[src/rtl/glb_pkg.sv]
// Shared types and defaults for the DRAM->GLB preload scheduler.
package glb_pkg;
    localparam int DATA_SIZE    = 32;
    localparam int IFMAP_DEPTH  = 32;
    localparam int WEIGHT_DEPTH = 1024;
    localparam int BIAS_DEPTH   = 128;
    localparam int LEN_W        = 11;
    localparam int ADDR_W       = 10;

    typedef enum logic [2:0] {IDLE, LD_IFMAP, LD_WEIGHT, LD_BIAS, DONE} load_state_t;

    function automatic logic [LEN_W-1:0] clamp_len(input logic [LEN_W-1:0] len, input int depth);
        if (int'(len) > depth) return LEN_W'(depth);
        return len;
    endfunction

    // First non-empty phase after 'from'; empty phases are never occupied.
    function automatic load_state_t next_phase(input load_state_t from, input logic i_nz,
                                               input logic w_nz, input logic b_nz);
        if (from == IDLE && i_nz) return LD_IFMAP;
        if ((from == IDLE || from == LD_IFMAP) && w_nz) return LD_WEIGHT;
        if (from != LD_BIAS && from != DONE && b_nz) return LD_BIAS;
        return DONE;
    endfunction
endpackage

[src/rtl/glb_phase_counter.sv]
// Word counter shared by all load phases; wraps to 0 on the terminal word.
module glb_phase_counter
    import glb_pkg::*;
(
    input  logic              clk,
    input  logic              rst,
    input  logic              inc,
    input  logic              clr,
    input  logic [LEN_W-1:0]  len,
    output logic [ADDR_W-1:0] count,
    output logic              last
);
    assign last = (LEN_W'(count) == len - 1'b1);

    always_ff @(posedge clk) begin
        if (rst || clr) count <= '0;
        else if (inc)   count <= last ? '0 : count + 1'b1;
    end
endmodule

[src/rtl/glb_load_scheduler.sv]
// Routes one word stream into the ifmap, weight and bias GLBs in that order.
// Optional GLB_LOAD_CHKSUM_EN adds an XOR checksum of all transferred words.
module glb_load_scheduler #(
    parameter int DATA_SIZE    = glb_pkg::DATA_SIZE,
    parameter int IFMAP_DEPTH  = glb_pkg::IFMAP_DEPTH,
    parameter int WEIGHT_DEPTH = glb_pkg::WEIGHT_DEPTH,
    parameter int BIAS_DEPTH   = glb_pkg::BIAS_DEPTH
) (
    input  logic                      clk,
    input  logic                      rst,
    input  logic                      start,
    input  logic [glb_pkg::LEN_W-1:0] cfg_ifmap_len,
    input  logic [glb_pkg::LEN_W-1:0] cfg_weight_len,
    input  logic [glb_pkg::LEN_W-1:0] cfg_bias_len,
    input  logic                      compute_busy,
    input  logic                      in_valid,
    output logic                      in_ready,
    input  logic [DATA_SIZE-1:0]      data_in,
    output logic                      ifmap_wen,
    output logic                      weight_wen,
    output logic                      bias_wen,
    output logic [9:0]                wr_addr,
    output logic [DATA_SIZE-1:0]      wr_data,
    output logic                      busy,
    output logic                      load_done
`ifdef GLB_LOAD_CHKSUM_EN
    ,
    output logic [31:0]               chksum
`endif
);
    import glb_pkg::*;

    load_state_t       state;
    logic [LEN_W-1:0]  ifmap_len, weight_len, bias_len, cur_len;
    logic [ADDR_W-1:0] count;
    logic              xfer, last, go;

    assign in_ready = (state inside {LD_IFMAP, LD_WEIGHT, LD_BIAS}) && !compute_busy;
    assign xfer     = in_valid && in_ready;
    assign go       = (state == IDLE) && start && !busy;

    always_comb begin
        cur_len = '0;
        case (state)
            LD_IFMAP:  cur_len = ifmap_len;
            LD_WEIGHT: cur_len = weight_len;
            LD_BIAS:   cur_len = bias_len;
            default:   cur_len = '0;
        endcase
    end

    glb_phase_counter u_cnt (
        .clk   (clk),
        .rst   (rst),
        .inc   (xfer),
        .clr   (go),
        .len   (cur_len),
        .count (count),
        .last  (last)
    );

    always_ff @(posedge clk) begin
        if (rst) begin
            state      <= IDLE;
            ifmap_len  <= '0;
            weight_len <= '0;
            bias_len   <= '0;
            ifmap_wen  <= 1'b0;
            weight_wen <= 1'b0;
            bias_wen   <= 1'b0;
            wr_addr    <= '0;
            wr_data    <= '0;
            busy       <= 1'b0;
            load_done  <= 1'b0;
        end else begin
            ifmap_wen  <= 1'b0;
            weight_wen <= 1'b0;
            bias_wen   <= 1'b0;
            case (state)
                IDLE: begin
                    load_done <= 1'b0;
                    // busy here only in the cycle carrying a post-load load_done
                    if (busy) begin
                        busy <= 1'b0;
                    end else if (start) begin
                        ifmap_len  <= clamp_len(cfg_ifmap_len, IFMAP_DEPTH);
                        weight_len <= clamp_len(cfg_weight_len, WEIGHT_DEPTH);
                        bias_len   <= clamp_len(cfg_bias_len, BIAS_DEPTH);
                        busy       <= 1'b1;
                        state      <= next_phase(IDLE, cfg_ifmap_len != '0,
                                                 cfg_weight_len != '0, cfg_bias_len != '0);
                        load_done  <= (cfg_ifmap_len == '0) && (cfg_weight_len == '0) &&
                                      (cfg_bias_len == '0);
                    end
                end
                LD_IFMAP, LD_WEIGHT, LD_BIAS: begin
                    if (xfer) begin
                        ifmap_wen  <= (state == LD_IFMAP);
                        weight_wen <= (state == LD_WEIGHT);
                        bias_wen   <= (state == LD_BIAS);
                        wr_addr    <= count;
                        wr_data    <= data_in;
                        if (last)
                            state <= next_phase(state, ifmap_len != '0, weight_len != '0,
                                                bias_len != '0);
                    end
                end
                DONE: begin
                    // Empty load already pulsed load_done on entry; otherwise the final
                    // write is visible now and load_done follows one cycle later.
                    state <= IDLE;
                    if (load_done) begin
                        load_done <= 1'b0;
                        busy      <= 1'b0;
                    end else begin
                        load_done <= 1'b1;
                    end
                end
                default: state <= IDLE;
            endcase
        end
    end

`ifdef GLB_LOAD_CHKSUM_EN
    always_ff @(posedge clk) begin
        if (rst || go) chksum <= '0;
        else if (xfer) chksum <= chksum ^ data_in[31:0];
    end
`endif
endmodule
[config.mk]
export PLATFORM = asap7
export DESIGN_NAME = glb_load_scheduler
export DESIGN_NICKNAME = d
export VERILOG_FILES = /design/src/rtl/glb_pkg.sv /design/src/rtl/glb_phase_counter.sv /design/src/rtl/glb_load_scheduler.sv
export SDC_FILE = /design/constraint.sdc
export NUM_CORES = 1
export LEC_CHECK = 0
export BUFFER_PORTS_ARGS = -buffer_cell BUFx2_ASAP7_75t_R
export CORE_UTILIZATION = 59
export CORNER = TC
export DETAILED_ROUTE_END_ITERATION = 8
export GPL_TIMING_DRIVEN = 0
export PLACE_DENSITY = 0.89
export SLEW_MARGIN = 20
export SYNTH_ARGS = -nofsm -noshare
export SYNTH_HDL_FRONTEND = slang
export SYNTH_SLANG_ARGS = --single-unit
[constraint.sdc]
# times in ps, capacitances in fF
create_clock -name clk -period 918 [get_ports clk]
set_input_delay 91.8 -clock clk [delete_from_list [all_inputs] [get_ports clk]]
set_output_delay 91.8 -clock clk [all_outputs]
set_load 2 [all_outputs]
# ---- Yosys cells after proc, flatten, opt, wreduce, memory -nomap -nowiden
# Index checks and enable logic that the tools add are counted.
dict set report word_totals {
  wordCells 148
  inputBits 70
  register_bits 93
}
dict set report op_classes {
  magnitude_cmp 3
  bitwise 3
  reduce_logical 32
  n_addsub 2
  n_mux 84
  eq_ne 12
}
# operator n
set ops {}
lappend ops {{$mux W11} 6}
lappend ops {{$reduce_bool A11 Y1} 6}
lappend ops {{$mux W1} 57}
lappend ops {{$mux W3} 16}
lappend ops {{$logic_not A11 Y1} 3}
lappend ops {{$pmux W11 S3} 1}
lappend ops {{$eq A10 B11 Y1} 1}
lappend ops {{$gt A11 B11 Y1 const B} 1}
lappend ops {{$gt A11 B6 Y1 const B} 1}
lappend ops {{$gt A11 B8 Y1 const B} 1}
lappend ops {{$sub A11 B1 Y11 const B} 1}
lappend ops {{$add A10 B1 Y10 const B} 1}
lappend ops {{$logic_and A1 B1 Y1} 10}
lappend ops {{$mux W10} 1}
lappend ops {{$eq A3 B2 Y1 const B} 2}
lappend ops {{$ne A2 B2 Y1 const B} 3}
lappend ops {{$pmux W3 S2} 1}
lappend ops {{$reduce_or A3 Y1} 2}
lappend ops {{$ne A2 B1 Y1 const B} 2}
lappend ops {{$pmux W1 S2} 2}
lappend ops {{$reduce_and A2 Y1} 2}
lappend ops {{$reduce_and A4 Y1} 1}
lappend ops {{$eq A3 B1 Y1 const B} 1}
lappend ops {{$eq A3 B3 Y1 const B} 1}
lappend ops {{other kinds (9)} 13}

# ---- Depth between registers and ports, before layout
# Gate-level depths: netlist of the first run.
dict set report depth {
  depth_word 25
  mapped_depth 10
  depth_no_buf 9
}

# ---- Cells and area by module
# From an unflattened synthesis of the first run, not the netlist that was laid out.
dict set report hier_totals {
  cells_unflattened 518
  area_unflattened_um2 64.735
}
# module area_each_um2 instances cells_per_inst seq_area_each_um2
set modules_own_cells {}
lappend modules_own_cells {glb_load_scheduler 52.196 1 416 21.870}
lappend modules_own_cells {glb_phase_counter 12.539 1 102 2.916}

# ---- Worst setup path before layout of the first run
# No wires, ideal clock.
dict set report synth_timing {
  path_type {reg2reg}
  startpoint {register state[1]}
  endpoint {register u_cnt.count[0]}
  required_time_ps 897.8
  slack_ps 518.2
  stages_incl_launch_ff 10
  arrival_ps 379.5
  setup_ps 20.2
  period_less_slack_ps 399.8
  path_cell_list {DFFHQNx1 -> BUFx3 -> AND2x2 -> AO32x1 -> OR4x1 -> NOR2x1 -> XNOR2x2 -> AND5x2 -> NOR3x2 -> AND3x2}
}
dict set report synth_via {
  elab_chain_cells 5
  word_cells_on_any_way 14
  cone_classes {add/sub (1); eq/ne (4); mux (2); reduce/logical (7)}
}
# element line_no
set synth_lines {}
lappend synth_lines {{start: declaration} glb_load_scheduler.sv:33} ;# load_state_t state;
lappend synth_lines {{start signal: assignment} glb_load_scheduler.sv:90} ;# state <= next_phase(IDLE, cfg_ifmap_len != '0,
lappend synth_lines {{start signal: assignment} glb_load_scheduler.sv:104} ;# state <= next_phase(state, ifmap_len != '0, weight_len != '0,
lappend synth_lines {{$eq A3 B2 Y1 / $eq A3 B1 Y1 (equally long branches)} {glb_load_scheduler.sv:38, glb_load_scheduler.sv:44}}
lappend synth_lines {{$pmux W11 S3} glb_load_scheduler.sv:44} ;# case (state)
lappend synth_lines {{$sub A11 B1 Y11} glb_phase_counter.sv:13} ;# assign last = (LEN_W'(count) == len - 1'b1);
lappend synth_lines {{$eq A10 B11 Y1} glb_phase_counter.sv:13}
lappend synth_lines {{$mux W10} glb_phase_counter.sv:17} ;# else if (inc) count <= last ? '0 : count + 1'b1;
lappend synth_lines {{end signal: assignment} glb_phase_counter.sv:17}
lappend synth_lines {{end: declaration} glb_phase_counter.sv:10} ;# output logic [ADDR_W-1:0] count,
# Several ways; a longest one is shown, not always the timed one.
# A chain may end at the register's enable or synchronous reset.

# ---- Worst setup path after layout of the first run
dict set report layout_timing {
  startpoint {register state[1]}
  endpoint {register u_cnt.count[7]}
}
# Same word-level chain as after synthesis.

==> results of run 1 <==
## power by group through the flow
stage / Clock, mW / Combinational (mW) / Sequential [mW]
2_1_floorplan: 0 / 0.130 / 0.153
3_3_place_gp: 0 / 0.159 / 0.153
3_5_place_dp: 0 / 0.161 / 0.154
4_1_cts: 0.0795 / 0.162 / 0.148
5_1_grt: 0.0834 / 0.169 / 0.149
6_report: 0.0796 / 0.163 / 0.148
## how the worst max path moves through the flow
stage	start	to	slack [ps]	cells past startpoint
after global placement	state[1]	u_cnt.count[7]	494	9
after CTS	state[1]	u_cnt.count[1]	487	9
after global routing	state[1]	u_cnt.count[7]	473	9
final	state[1]	u_cnt.count[7]	481	9
after detailed placement	state[1]	u_cnt.count[7]	492	9
after floorplan	state[1]	u_cnt.count[0]	518	9
## metrics by stage
stage	instances	utilization, %	hold WS (ps)
finish	691	73.2	35.0
global placement	675	71.1	68.6
detailed placement	675	71.1	69.1
floorplan	485	-	65.6
CTS	691	73.2	34.5
global route	691	73.2	29.3
## synthesized netlist by cell type (5+ instances only)
| master | count |
|---|---|
| OR4x1 | 15 |
| BUFx2 | 22 |
| AO32x1 | 26 |
| AND4x1 | 5 |
| OA211x2 | 52 |
| DFFHQNx1 | 85 |
| AND3x2 | 8 |
| OR5x1 | 5 |
| OAI21x1 | 9 |
| NOR2x1 | 14 |
| AND3x1 | 9 |
| XNOR2x2 | 11 |
| AO21x1 | 6 |
| OA21x2 | 10 |
| NAND2x1 | 33 |
| INVx1 | 87 |
| AND2x2 | 6 |
| OR2x2 | 41 |
| OR3x1 | 11 |
## final cells by class
class | instances | area (um^2) | share of cell area (%)
clock inverters | 4 | 0.379 | 0.508
plain buffers | 26 | 2.30 | 3.09
clock buffers | 12 | 1.74 | 2.32
well taps | 74 | 2.16 | 2.89
multi-input cells | 285 | 30.9 | 41.4
flip-flops and latches | 85 | 24.8 | 33.2
repair buffers | 116 | 8.46 | 11.3
inverters | 89 | 3.92 | 5.25
## state kept, by name (all words and copies together), names as in the netlist
| name | flops |
|---|---|
| wr_addr | 10 |
| ifmap_wen | 1 |
| busy | 1 |
| wr_data | 32 |
| bias_wen | 1 |
| state | 3 |
| weight_len | 11 |
| ifmap_len | 6 |
| weight_wen | 1 |
| bias_len | 8 |
| load_done | 1 |
| u_cnt.count | 10 |
## worst max-delay path: stages (launching register included)
cell and delay, ps:
DFFHQNx1 86, BUFx3 41, AND2x2 26, AO32x1 48, OR4x1 54, NOR2x1 22
XNOR2x2 39, AND5x2 36, NOR3x2 31, AND3x2 37
## layer usage
layer / global-route usage [%] / vias up / share of wire [%]
M1: - / 1925 / -
M2: 25.0 / 2566 / 36
M3: 21.6 / 365 / 48
M4: 3.18 / 63 / 12
M5: 3.73 / 0 / 3.8
M6: 0 / 0 / 0
M7: 0 / - / 0
## cells by family after synthesis
logic type	count (synthesis)
AO/OA/AOI/OAI	113
AND/OR/NAND/NOR	160
XOR/XNOR	12
flip-flops	85
buffers and inverters	115
==> results_dict.tcl, run 1 <==
set metrics [dict create \
    numCtsBuffers 9 \
    place_area_um2 72.5 \
    clk_latency_ps 70 \
    synth-simple-area-share_pct 25.4 \
    ys_warn_count 1 \
    cts_tree "done" \
    hold_viol 0 \
    cts_resized 0 \
    reg2reg_depth 9 \
    cts.hold.buffers_added 0 \
    tightest_slew_ps 72.7 \
    power_density_nw_per_um2 5230 \
    grt_max_degree 16 \
    drive_above_1_share_pct 48.3 \
    skew_ps 7.50 \
    critPathMaxFanout 10 \
    outcome "finished clean" \
    numPortBuffers 116 \
    drt_pass1_iterations 4 \
    fillers 511 \
    m2Wirelength_um 488 \
    vdd_drop_max_uv 2450 \
    die_area_um2 150 \
    grt_pass1_vias 4603 \
    p_clk_share_pct 20.4 \
    r2r-end "u_cnt.count[7]" \
    ant_nets 0 \
    r2r-start "state[1]" \
    fin_tns_setup_ps 0 \
    worstSetupPathType "reg -> reg" \
    hpwl_um 1070 \
    pre_cts_ws_ps 492 \
    rsz0062_at_grt "no" \
    gp_congestion 0.549 \
    viasPerCell 7.12 \
    p_switching_uw 136 \
    critPathRequiredTime_ps 975 \
    slew_violations 0 \
    syn_area_um2 61.9 \
    cp-end-kind "flip-flop" \
    wl_um 1340 \
    crit_path_start_kind "flip-flop" \
    arrival_ps 493 \
    setup_violations 0 \
    synthAdderAreaFrac_pct 0 \
    min_period_ps 437 \
    drt_iter0_drc 130 \
    setup_slack_ps 481 \
    p_int_uw 254 \
    num_rows 37 \
    vias 4919 \
    ys_top_cells_by_area "DFFHQNx1, OA211x2, INVx1" \
    ys.flop_type "DFFHQNx1" \
    synth.avg_cell_area_um2 0.128 \
    max_freq_ghz 2.29 \
    clk_pin_slew_worst_paths_ps 46 \
    yosysTopAreaCell "DFFHQNx1" \
    start_util_pct 60.7 \
    die_h_um 12.2 \
    finalNetCount 682 \
    grt_pass1_wl_um 2150 \
    layout_commonest_cell "BUFx2" \
    min_path_cells 2 \
    synthXorXnorAreaFrac_pct 3.13 \
    synth_comb_area_leader "simple AND/OR/NAND/NOR gates" \
    clock-sinks 85 \
    p_leak_nw 73.3 \
    synth-compound-area-share_pct 21.4 \
    slew_headroom_pct 77.3 \
    max_cap_violations 0 \
    combinationalPowerShare_pct 41.7 \
    routedWlPerCell_um 1.94 \
    areaGrowthSynthToFinish_pct 20.6 \
    ys_types 36 \
    swShare_pct 34.9 \
    synthCells 485 \
    grtUsageTotal_pct 11.0 \
    synth_seq_cells 85 \
    postCtsSetupRepairBufs 0 \
    synth_seq_area_share_pct 40.0 \
    core_um2 102 \
    cts_buffer_depth 2 \
    fin_area_um2 74.6 \
    finalPower_uw 391 \
    hold_class "in -> reg" \
    synthesis.nets 555 \
    seq_power_share_pct 38.0 \
    grt-ovfl-total 0 \
    r2r_slack_ps 481 \
    layout_common_cells "BUFx2, INVx1, DFFHQNx1" \
    h-tree-depth 3 \
    cts_root_buf "BUFx2" \
    async_reset_ff_share_pct 0 \
    wl_m4_um 157 \
    worstHoldStart "cfg_weight_len[2]" \
    fin_crit_sh_pct 47.6 \
    synth_top_area_share_pct 40.0 \
    drc_errors 0 \
    ios 118 \
    antenna_cells 0 \
    hold-path-endpoint "weight_len[2]" \
    wl_m3_um 641 \
    die_w_um 12.2 \
]
No activity file was read; power rests on OpenSTA's default activity.
==> run 2: changes to the inputs <==
--- a/config.mk
+++ b/config.mk
@@ -5,12 +5,13 @@
 export SDC_FILE = /design/constraint.sdc
 export NUM_CORES = 1
 export LEC_CHECK = 0
+export ABC_AREA = 1
 export BUFFER_PORTS_ARGS = -buffer_cell BUFx2_ASAP7_75t_R
-export CORE_UTILIZATION = 59
+export CORE_UTILIZATION = 56
 export CORNER = TC
 export DETAILED_ROUTE_END_ITERATION = 8
 export GPL_TIMING_DRIVEN = 0
-export PLACE_DENSITY = 0.89
+export PLACE_DENSITY = 0.84
 export SLEW_MARGIN = 20
 export SYNTH_ARGS = -nofsm -noshare
 export SYNTH_HDL_FRONTEND = slang
==> constraint.sdc (replaced) <==
# times in ps, capacitances in fF
create_clock -name clk -period 450 [get_ports clk]
set_input_delay 45 -clock clk [delete_from_list [all_inputs] [get_ports clk]]
set_output_delay 45 -clock clk [all_outputs]
set_load 2 [all_outputs]
==> run 2 against run 1 <==
Against the previous run:
- non-clock buffer count grew 53
- critical path type unchanged
- clock skew shrank 2.8 ps
- largest cell class unchanged
- worst hold slack lost 32 ps
- highest routed layer unchanged
- wire length grew 12%
- count of clock-buffer cells in the layout is the same
- power grew 97%
==> results_dict.tcl, run 2 <==
set metrics [dict create \
    synthCells 567 \
    p_leak_nw 87.3 \
    max_freq_ghz 2.33 \
    ios 118 \
    synthesis.nets 637 \
    power_density_nw_per_um2 8600 \
    viasPerCell 6.52 \
    grt_pass1_vias 5201 \
    ys_warn_count 1 \
    finalNetCount 820 \
    start_util_pct 57.5 \
    num_rows 41 \
    critPathRequiredTime_ps 507 \
    arrival_ps 485 \
    skew_ps 4.74 \
    grt_pass1_wl_um 2390 \
    grt_use_m3_pct 22.1 \
    die_w_um 13.3 \
    hold_viol 0 \
    drt_iter0_drc 70 \
    hold_class "in -> reg" \
    clk_pin_slew_worst_paths_ps 27 \
    grt_max_degree 16 \
    gp_congestion 0.551 \
    die_area_um2 177 \
    clock-sinks 85 \
    die_h_um 13.3 \
    synth_seq_cells 85 \
    cts_tree "done" \
    slew_violations 0 \
    grt-ovfl-total 0 \
    ys_top_cells_by_area "DFFHQNx1, OA21x2, INVx1" \
    m2Wirelength_um 553 \
    place_area_um2 82.3 \
    h-tree-depth 3 \
    setup_violations 0 \
    syn_area_um2 71.5 \
    slew_headroom_pct 74.5 \
    numCtsBuffers 9 \
    synth.avg_cell_area_um2 0.126 \
    grtUsageTotal_pct 10.4 \
    largest_reg_flops 32 \
    layout_common_cells "BUFx2, INVx1, DFFHQNx1" \
    busiest_layer "M2" \
    cp-end-kind "flip-flop" \
    synthTopCellsByCount "INVx1, DFFHQNx1, OA21x2" \
    clk_latency_ps 67 \
    yosysMostFrequentCell "INVx1" \
    vias 5454 \
    max_cap_violations 0 \
    grt_use_m2_pct 22.3 \
    wl_m3_um 764 \
    synth_top_area_share_pct 34.7 \
    cts_root_buf "BUFx4" \
    rsz0062_at_grt "no" \
    yosysTopAreaCell "DFFHQNx1" \
    fin_tns_setup_ps 0 \
    regMostFlops "wr_data" \
    fin_area_um2 89.3 \
    m4_usage_pct 3.67 \
    wl_m4_um 141 \
    tightest_slew_ps 81.7 \
    vdd_drop_max_uv 5410 \
    synth_seq_area_share_pct 34.7 \
    fillers 604 \
    ant_nets 0 \
    ys.flop_type "DFFHQNx1" \
    fin_crit_sh_pct 95.3 \
    routedWlPerCell_um 1.79 \
    top_regs "wr_data: 32 flops, weight_len: 11 flops" \
    core_um2 124 \
    async_reset_ff_share_pct 0 \
    critPathMaxFanout 10 \
    antenna_cells 0 \
    outcome "finished clean" \
    cts_buffer_depth 2 \
    numPortBuffers 116 \
    wl_um 1500 \
    drive_above_1_share_pct 45.8 \
    drc_errors 0 \
    layout_commonest_cell "BUFx2" \
    finalPower_uw 769 \
    min_period_ps 429 \
    worstSetupPathType "reg -> reg" \
    areaGrowthSynthToFinish_pct 24.9 \
    crit_path_start_kind "flip-flop" \
    hpwl_um 1160 \
    drt_pass1_iterations 4 \
    ys_types 37 \
]
## run 2: cell count changes after synthesis, moves of 12 or more
cell     delta
XOR2x2     +12
NOR3x1     +19
OA21x2     +68
OR2x2      -40
NAND3x1    +14
AOI21x1    +16
INVx1      +26
NOR2x1     +26
OA211x2    -49
OR4x1      -14
## run 2: repair_timing
action / in CTS / in global routing
setup endpoints to repair: 0 / 2
hold buffers: 47 / 4
gates resized for setup: 0 / 1
hold endpoints to repair: 48 / 4
setup buffers: 0 / 5
## run 2: metrics by stage
stage / worst slack (ps) / cells / hold WS (ps) / util [%]
2_1_floorplan: 44.5 / 567 / 51.4 / -
3_3_place_gp: 16.9 / 765 / 52.9 / 66.2
3_5_place_dp: 8.89 / 765 / 53.7 / 66.2
4_1_cts: 11.5 / 827 / 0.533 / 71.2
5_1_grt: 1.51 / 836 / 0.368 / 71.8
6_report: 21.2 / 836 / 3.46 / 71.8
## run 2: where the power goes
group | switching (mW) | total, mW | leakage [nW] | internal [mW]
combinational | 0.167 | 0.296 | 64.9 | 0.128
sequential | 0.0122 | 0.284 | 18.7 | 0.271
clock | 0.0827 | 0.189 | 3.63 | 0.107
total | 0.262 | 0.769 | 87.3 | 0.506
## run 2: path summary, 6_finish.rpt
kind | start | endpoint | slack, ps | cells past startpoint
worst min register to register | wr_addr[5] | wr_addr[5] | 52 | 1
worst max-delay path | state[1] | state[2] | 21 | 14
worst min-delay path | cfg_weight_len[5] | weight_len[5] | 3 | 2
worst max register to register | state[1] | state[2] | 21 | 14
## run 2: critical path, stage by stage, from the launching register on
cell and delay [ps]:
DFFHQNx1 64, BUFx12f 29, INVx5 11, NAND2x2 16, NOR2x2 33, AOI22x1 39, NAND2x1 34, NOR2x2 23
NAND2x2 21, NOR2x2 19, NAND2x2 15, XOR2x1 27, NAND2x2 16, OAI21x1 27, AND4x2 40
## run 2: layout make-up
cell class                      instances  area (um^2)  share of cell area, %
Multi-Input combinational cell        345         39.5                   44.2
Sequential cell                        85         24.8                   27.7
Timing Repair Buffer                  172         12.6                   14.1
Inverter                              114         5.04                   5.65
Tap cell                               82         2.39                   2.68
Clock buffer                           12         2.23                   2.50
Buffer                                 23         2.23                   2.50
Clock inverter                          3        0.539                  0.604
## run 2: per-layer routing
| metal | up-vias | part of all wire (%) |
|---|---|---|
| M1 | 2217 | - |
| M2 | 2876 | 37 |
| M3 | 312 | 51 |
| M4 | 49 | 9.4 |
| M5 | 0 | 2.4 |
| M6 | 0 | 0 |
| M7 | - | 0 |
## run 2: logic make-up (layout without fill, tap and decap cells)
group	count (synthesis)	after routing	share of synthesized area, %
buffers and inverters	137	324	10.2
AO/OA/AOI/OAI	158	158	24.3
flip-flops	85	85	34.7
AND/OR/NAND/NOR	173	173	27.7
XOR/XNOR	14	14	3.18
==> run 3: changes to the inputs <==
--- a/config.mk
+++ b/config.mk
@@ -9,6 +9,8 @@
 export BUFFER_PORTS_ARGS = -buffer_cell BUFx2_ASAP7_75t_R
 export CORE_UTILIZATION = 56
 export CORNER = TC
+export CTS_BUF_LIST = BUFx16f_ASAP7_75t_R
+export CTS_CLUSTER_DIAMETER = 20
 export DETAILED_ROUTE_END_ITERATION = 8
 export GPL_TIMING_DRIVEN = 0
 export PLACE_DENSITY = 0.84
==> run 3 against run 2 <==
Against the previous run:
- worst hold slack better by 14 ps
- final area is 2.6% lower
- power increased by 12%
- count of clock-buffer cells in the layout did not move
==> results_dict.tcl, run 3 (same netlist as run 2, synthesis figures left out) <==
set metrics [dict create \
    setup_violations 0 \
    outcome "finished clean" \
    cp_common_cell "NOR2x2" \
    rsz0062_at_grt "no" \
    vias 5103 \
    drive_above_1_share_pct 41.6 \
    fin_area_um2 87.0 \
    critPathMaxFanout 10 \
    r2r_slack_ps 18 \
    ios 118 \
    worstHoldStart "rst" \
    fin_crit_sh_pct 95.9 \
    max_stage_delay_ps 58 \
    p_leak_nw 86.1 \
    crit_path_start_kind "flip-flop" \
    start_util_pct 57.5 \
    reg2reg_depth 15 \
    drc_errors 0 \
    arrival_ps 463 \
    viasPerCell 6.53 \
    largest_reg_flops 32 \
    layout_commonest_cell "BUFx2" \
    grtUsageTotal_pct 10.1 \
    routedWlPerCell_um 1.82 \
    cp_num_cells 15 \
    fin_util_pct 69.9 \
    finalPower_uw 859 \
    clock-sinks 85 \
    grt_pass1_vias 5022 \
    finalNetCount 766 \
    regMostFlops "wr_data" \
    worstSetupPathType "reg -> reg" \
    top_regs "wr_data: 32 flops, weight_len: 11 flops" \
    hold-path-endpoint "state[0]" \
    hold_class "in -> reg" \
    grt_pass1_wl_um 2300 \
    slowest_stage "DFFHQNx1" \
    fin_tns_setup_ps 0 \
    power_density_nw_per_um2 9880 \
    die_area_um2 177 \
    core_um2 124 \
    min_period_ps 432 \
    ant_nets 0 \
    clk_latency_ps 48 \
    clk_pin_slew_worst_paths_ps 12 \
    areaGrowthSynthToFinish_pct 21.6 \
    h-tree-depth 3 \
    skew_ps 4.14 \
    seqCellArea_um2 24.8 \
    cts_root_buf "BUFx16f" \
    critPathTopFamily "simple AND/OR/NAND/NOR gates" \
    max_cap_violations 0 \
    cts_buffer_depth 2 \
    num_rows 41 \
    multi_input_area_um2 39.5 \
    wl_um 1430 \
    numPortBuffers 116 \
    cp_num_buf_inv 2 \
    cp-end-kind "flip-flop" \
    startpoint "state[2]" \
    fillers 626 \
    numCtsBuffers 9 \
    slew_headroom_pct 74.1 \
    drt_pass1_iterations 3 \
    die_w_um 13.3 \
    layout_common_cells "BUFx2, INVx1, DFFHQNx1" \
    r2r-start "state[2]" \
    slew_violations 0 \
    gp_congestion 0.551 \
    min_path_cells 2 \
    grt_max_degree 16 \
    hpwl_um 1160 \
    die_h_um 13.3 \
    tightest_slew_ps 83.0 \
    r2r-end "u_cnt.count[1]" \
    grt-ovfl-total 0 \
    max_freq_ghz 2.32 \
    vdd_drop_max_uv 6540 \
    antenna_cells 0 \
    place_area_um2 82.3 \
    hold_viol 0 \
    critPathRequiredTime_ps 481 \
    drt_iter0_drc 84 \
    crit_path_cell_trace "BUFx12f > NAND2x2 > NOR2x2 > NAND2x1 > NAND3x2 > NOR2x2 > NAND2x2 > NOR2x2 > AOI21x1 > OAI21x1 > NOR2x1 > NAND2x1 > OAI21x1 > BUFx6f > AOI211x1" \
    cts_tree "done" \
]
## run 3: changes by cell type in the layout (fill, tap and decap cells not counted)
cell and delta:
BUFx24 -3, BUFx4 -9, BUFx2 -51, BUFx3 -3, BUFx16f +12
## run 3: what timing repair did
action,CTS,global route
setup buffers,0,2
hold buffers,0,0
gates resized for setup,0,1
endpoints found under the setup margin,0,2
## run 3: power by group
part | internal [mW] | switching (mW)
combinational | 0.121 | 0.164
sequential | 0.276 | 0.0122
clock | 0.187 | 0.0987
total | 0.584 | 0.275
## run 3: layout make-up
class	instances	share of cell area (%)
Tap cell	82	2.75
Clock inverter	3	0.620
Sequential cell	85	28.5
Buffer	23	2.56
Inverter	114	5.80
Timing Repair Buffer	118	9.92
Clock buffer	12	4.43
Multi-Input combinational cell	345	45.4
## run 3: per-stage QoR
| stage | cells | worst slack, ps | hold slack [ps] |
|---|---|---|---|
| 2_1_floorplan | 567 | 44.5 | 51.4 |
| 4_1_cts | 780 | 14.1 | 15.4 |
| 3_5_place_dp | 765 | 8.89 | 53.7 |
| 3_3_place_gp | 765 | 16.9 | 52.9 |
| 5_1_grt | 782 | 0.388 | 16.0 |
| 6_report | 782 | 18.3 | 17.2 |
## run 3: how the worst max path moves through the flow
stage	to
global route	u_cnt.count[1]
CTS	state[2]
detailed placement	state[2]
global placement	state[2]
floorplan	state[2]
finish	u_cnt.count[1]
## run 3: metal layers
layer	track usage, %	up-vias	wire, um
M1	-	2109	-
M2	21.6	2672	536
M3	20.6	273	707
M4	3.56	49	133
M5	3.62	0	48
M6	0	0	0
M7	0	-	0
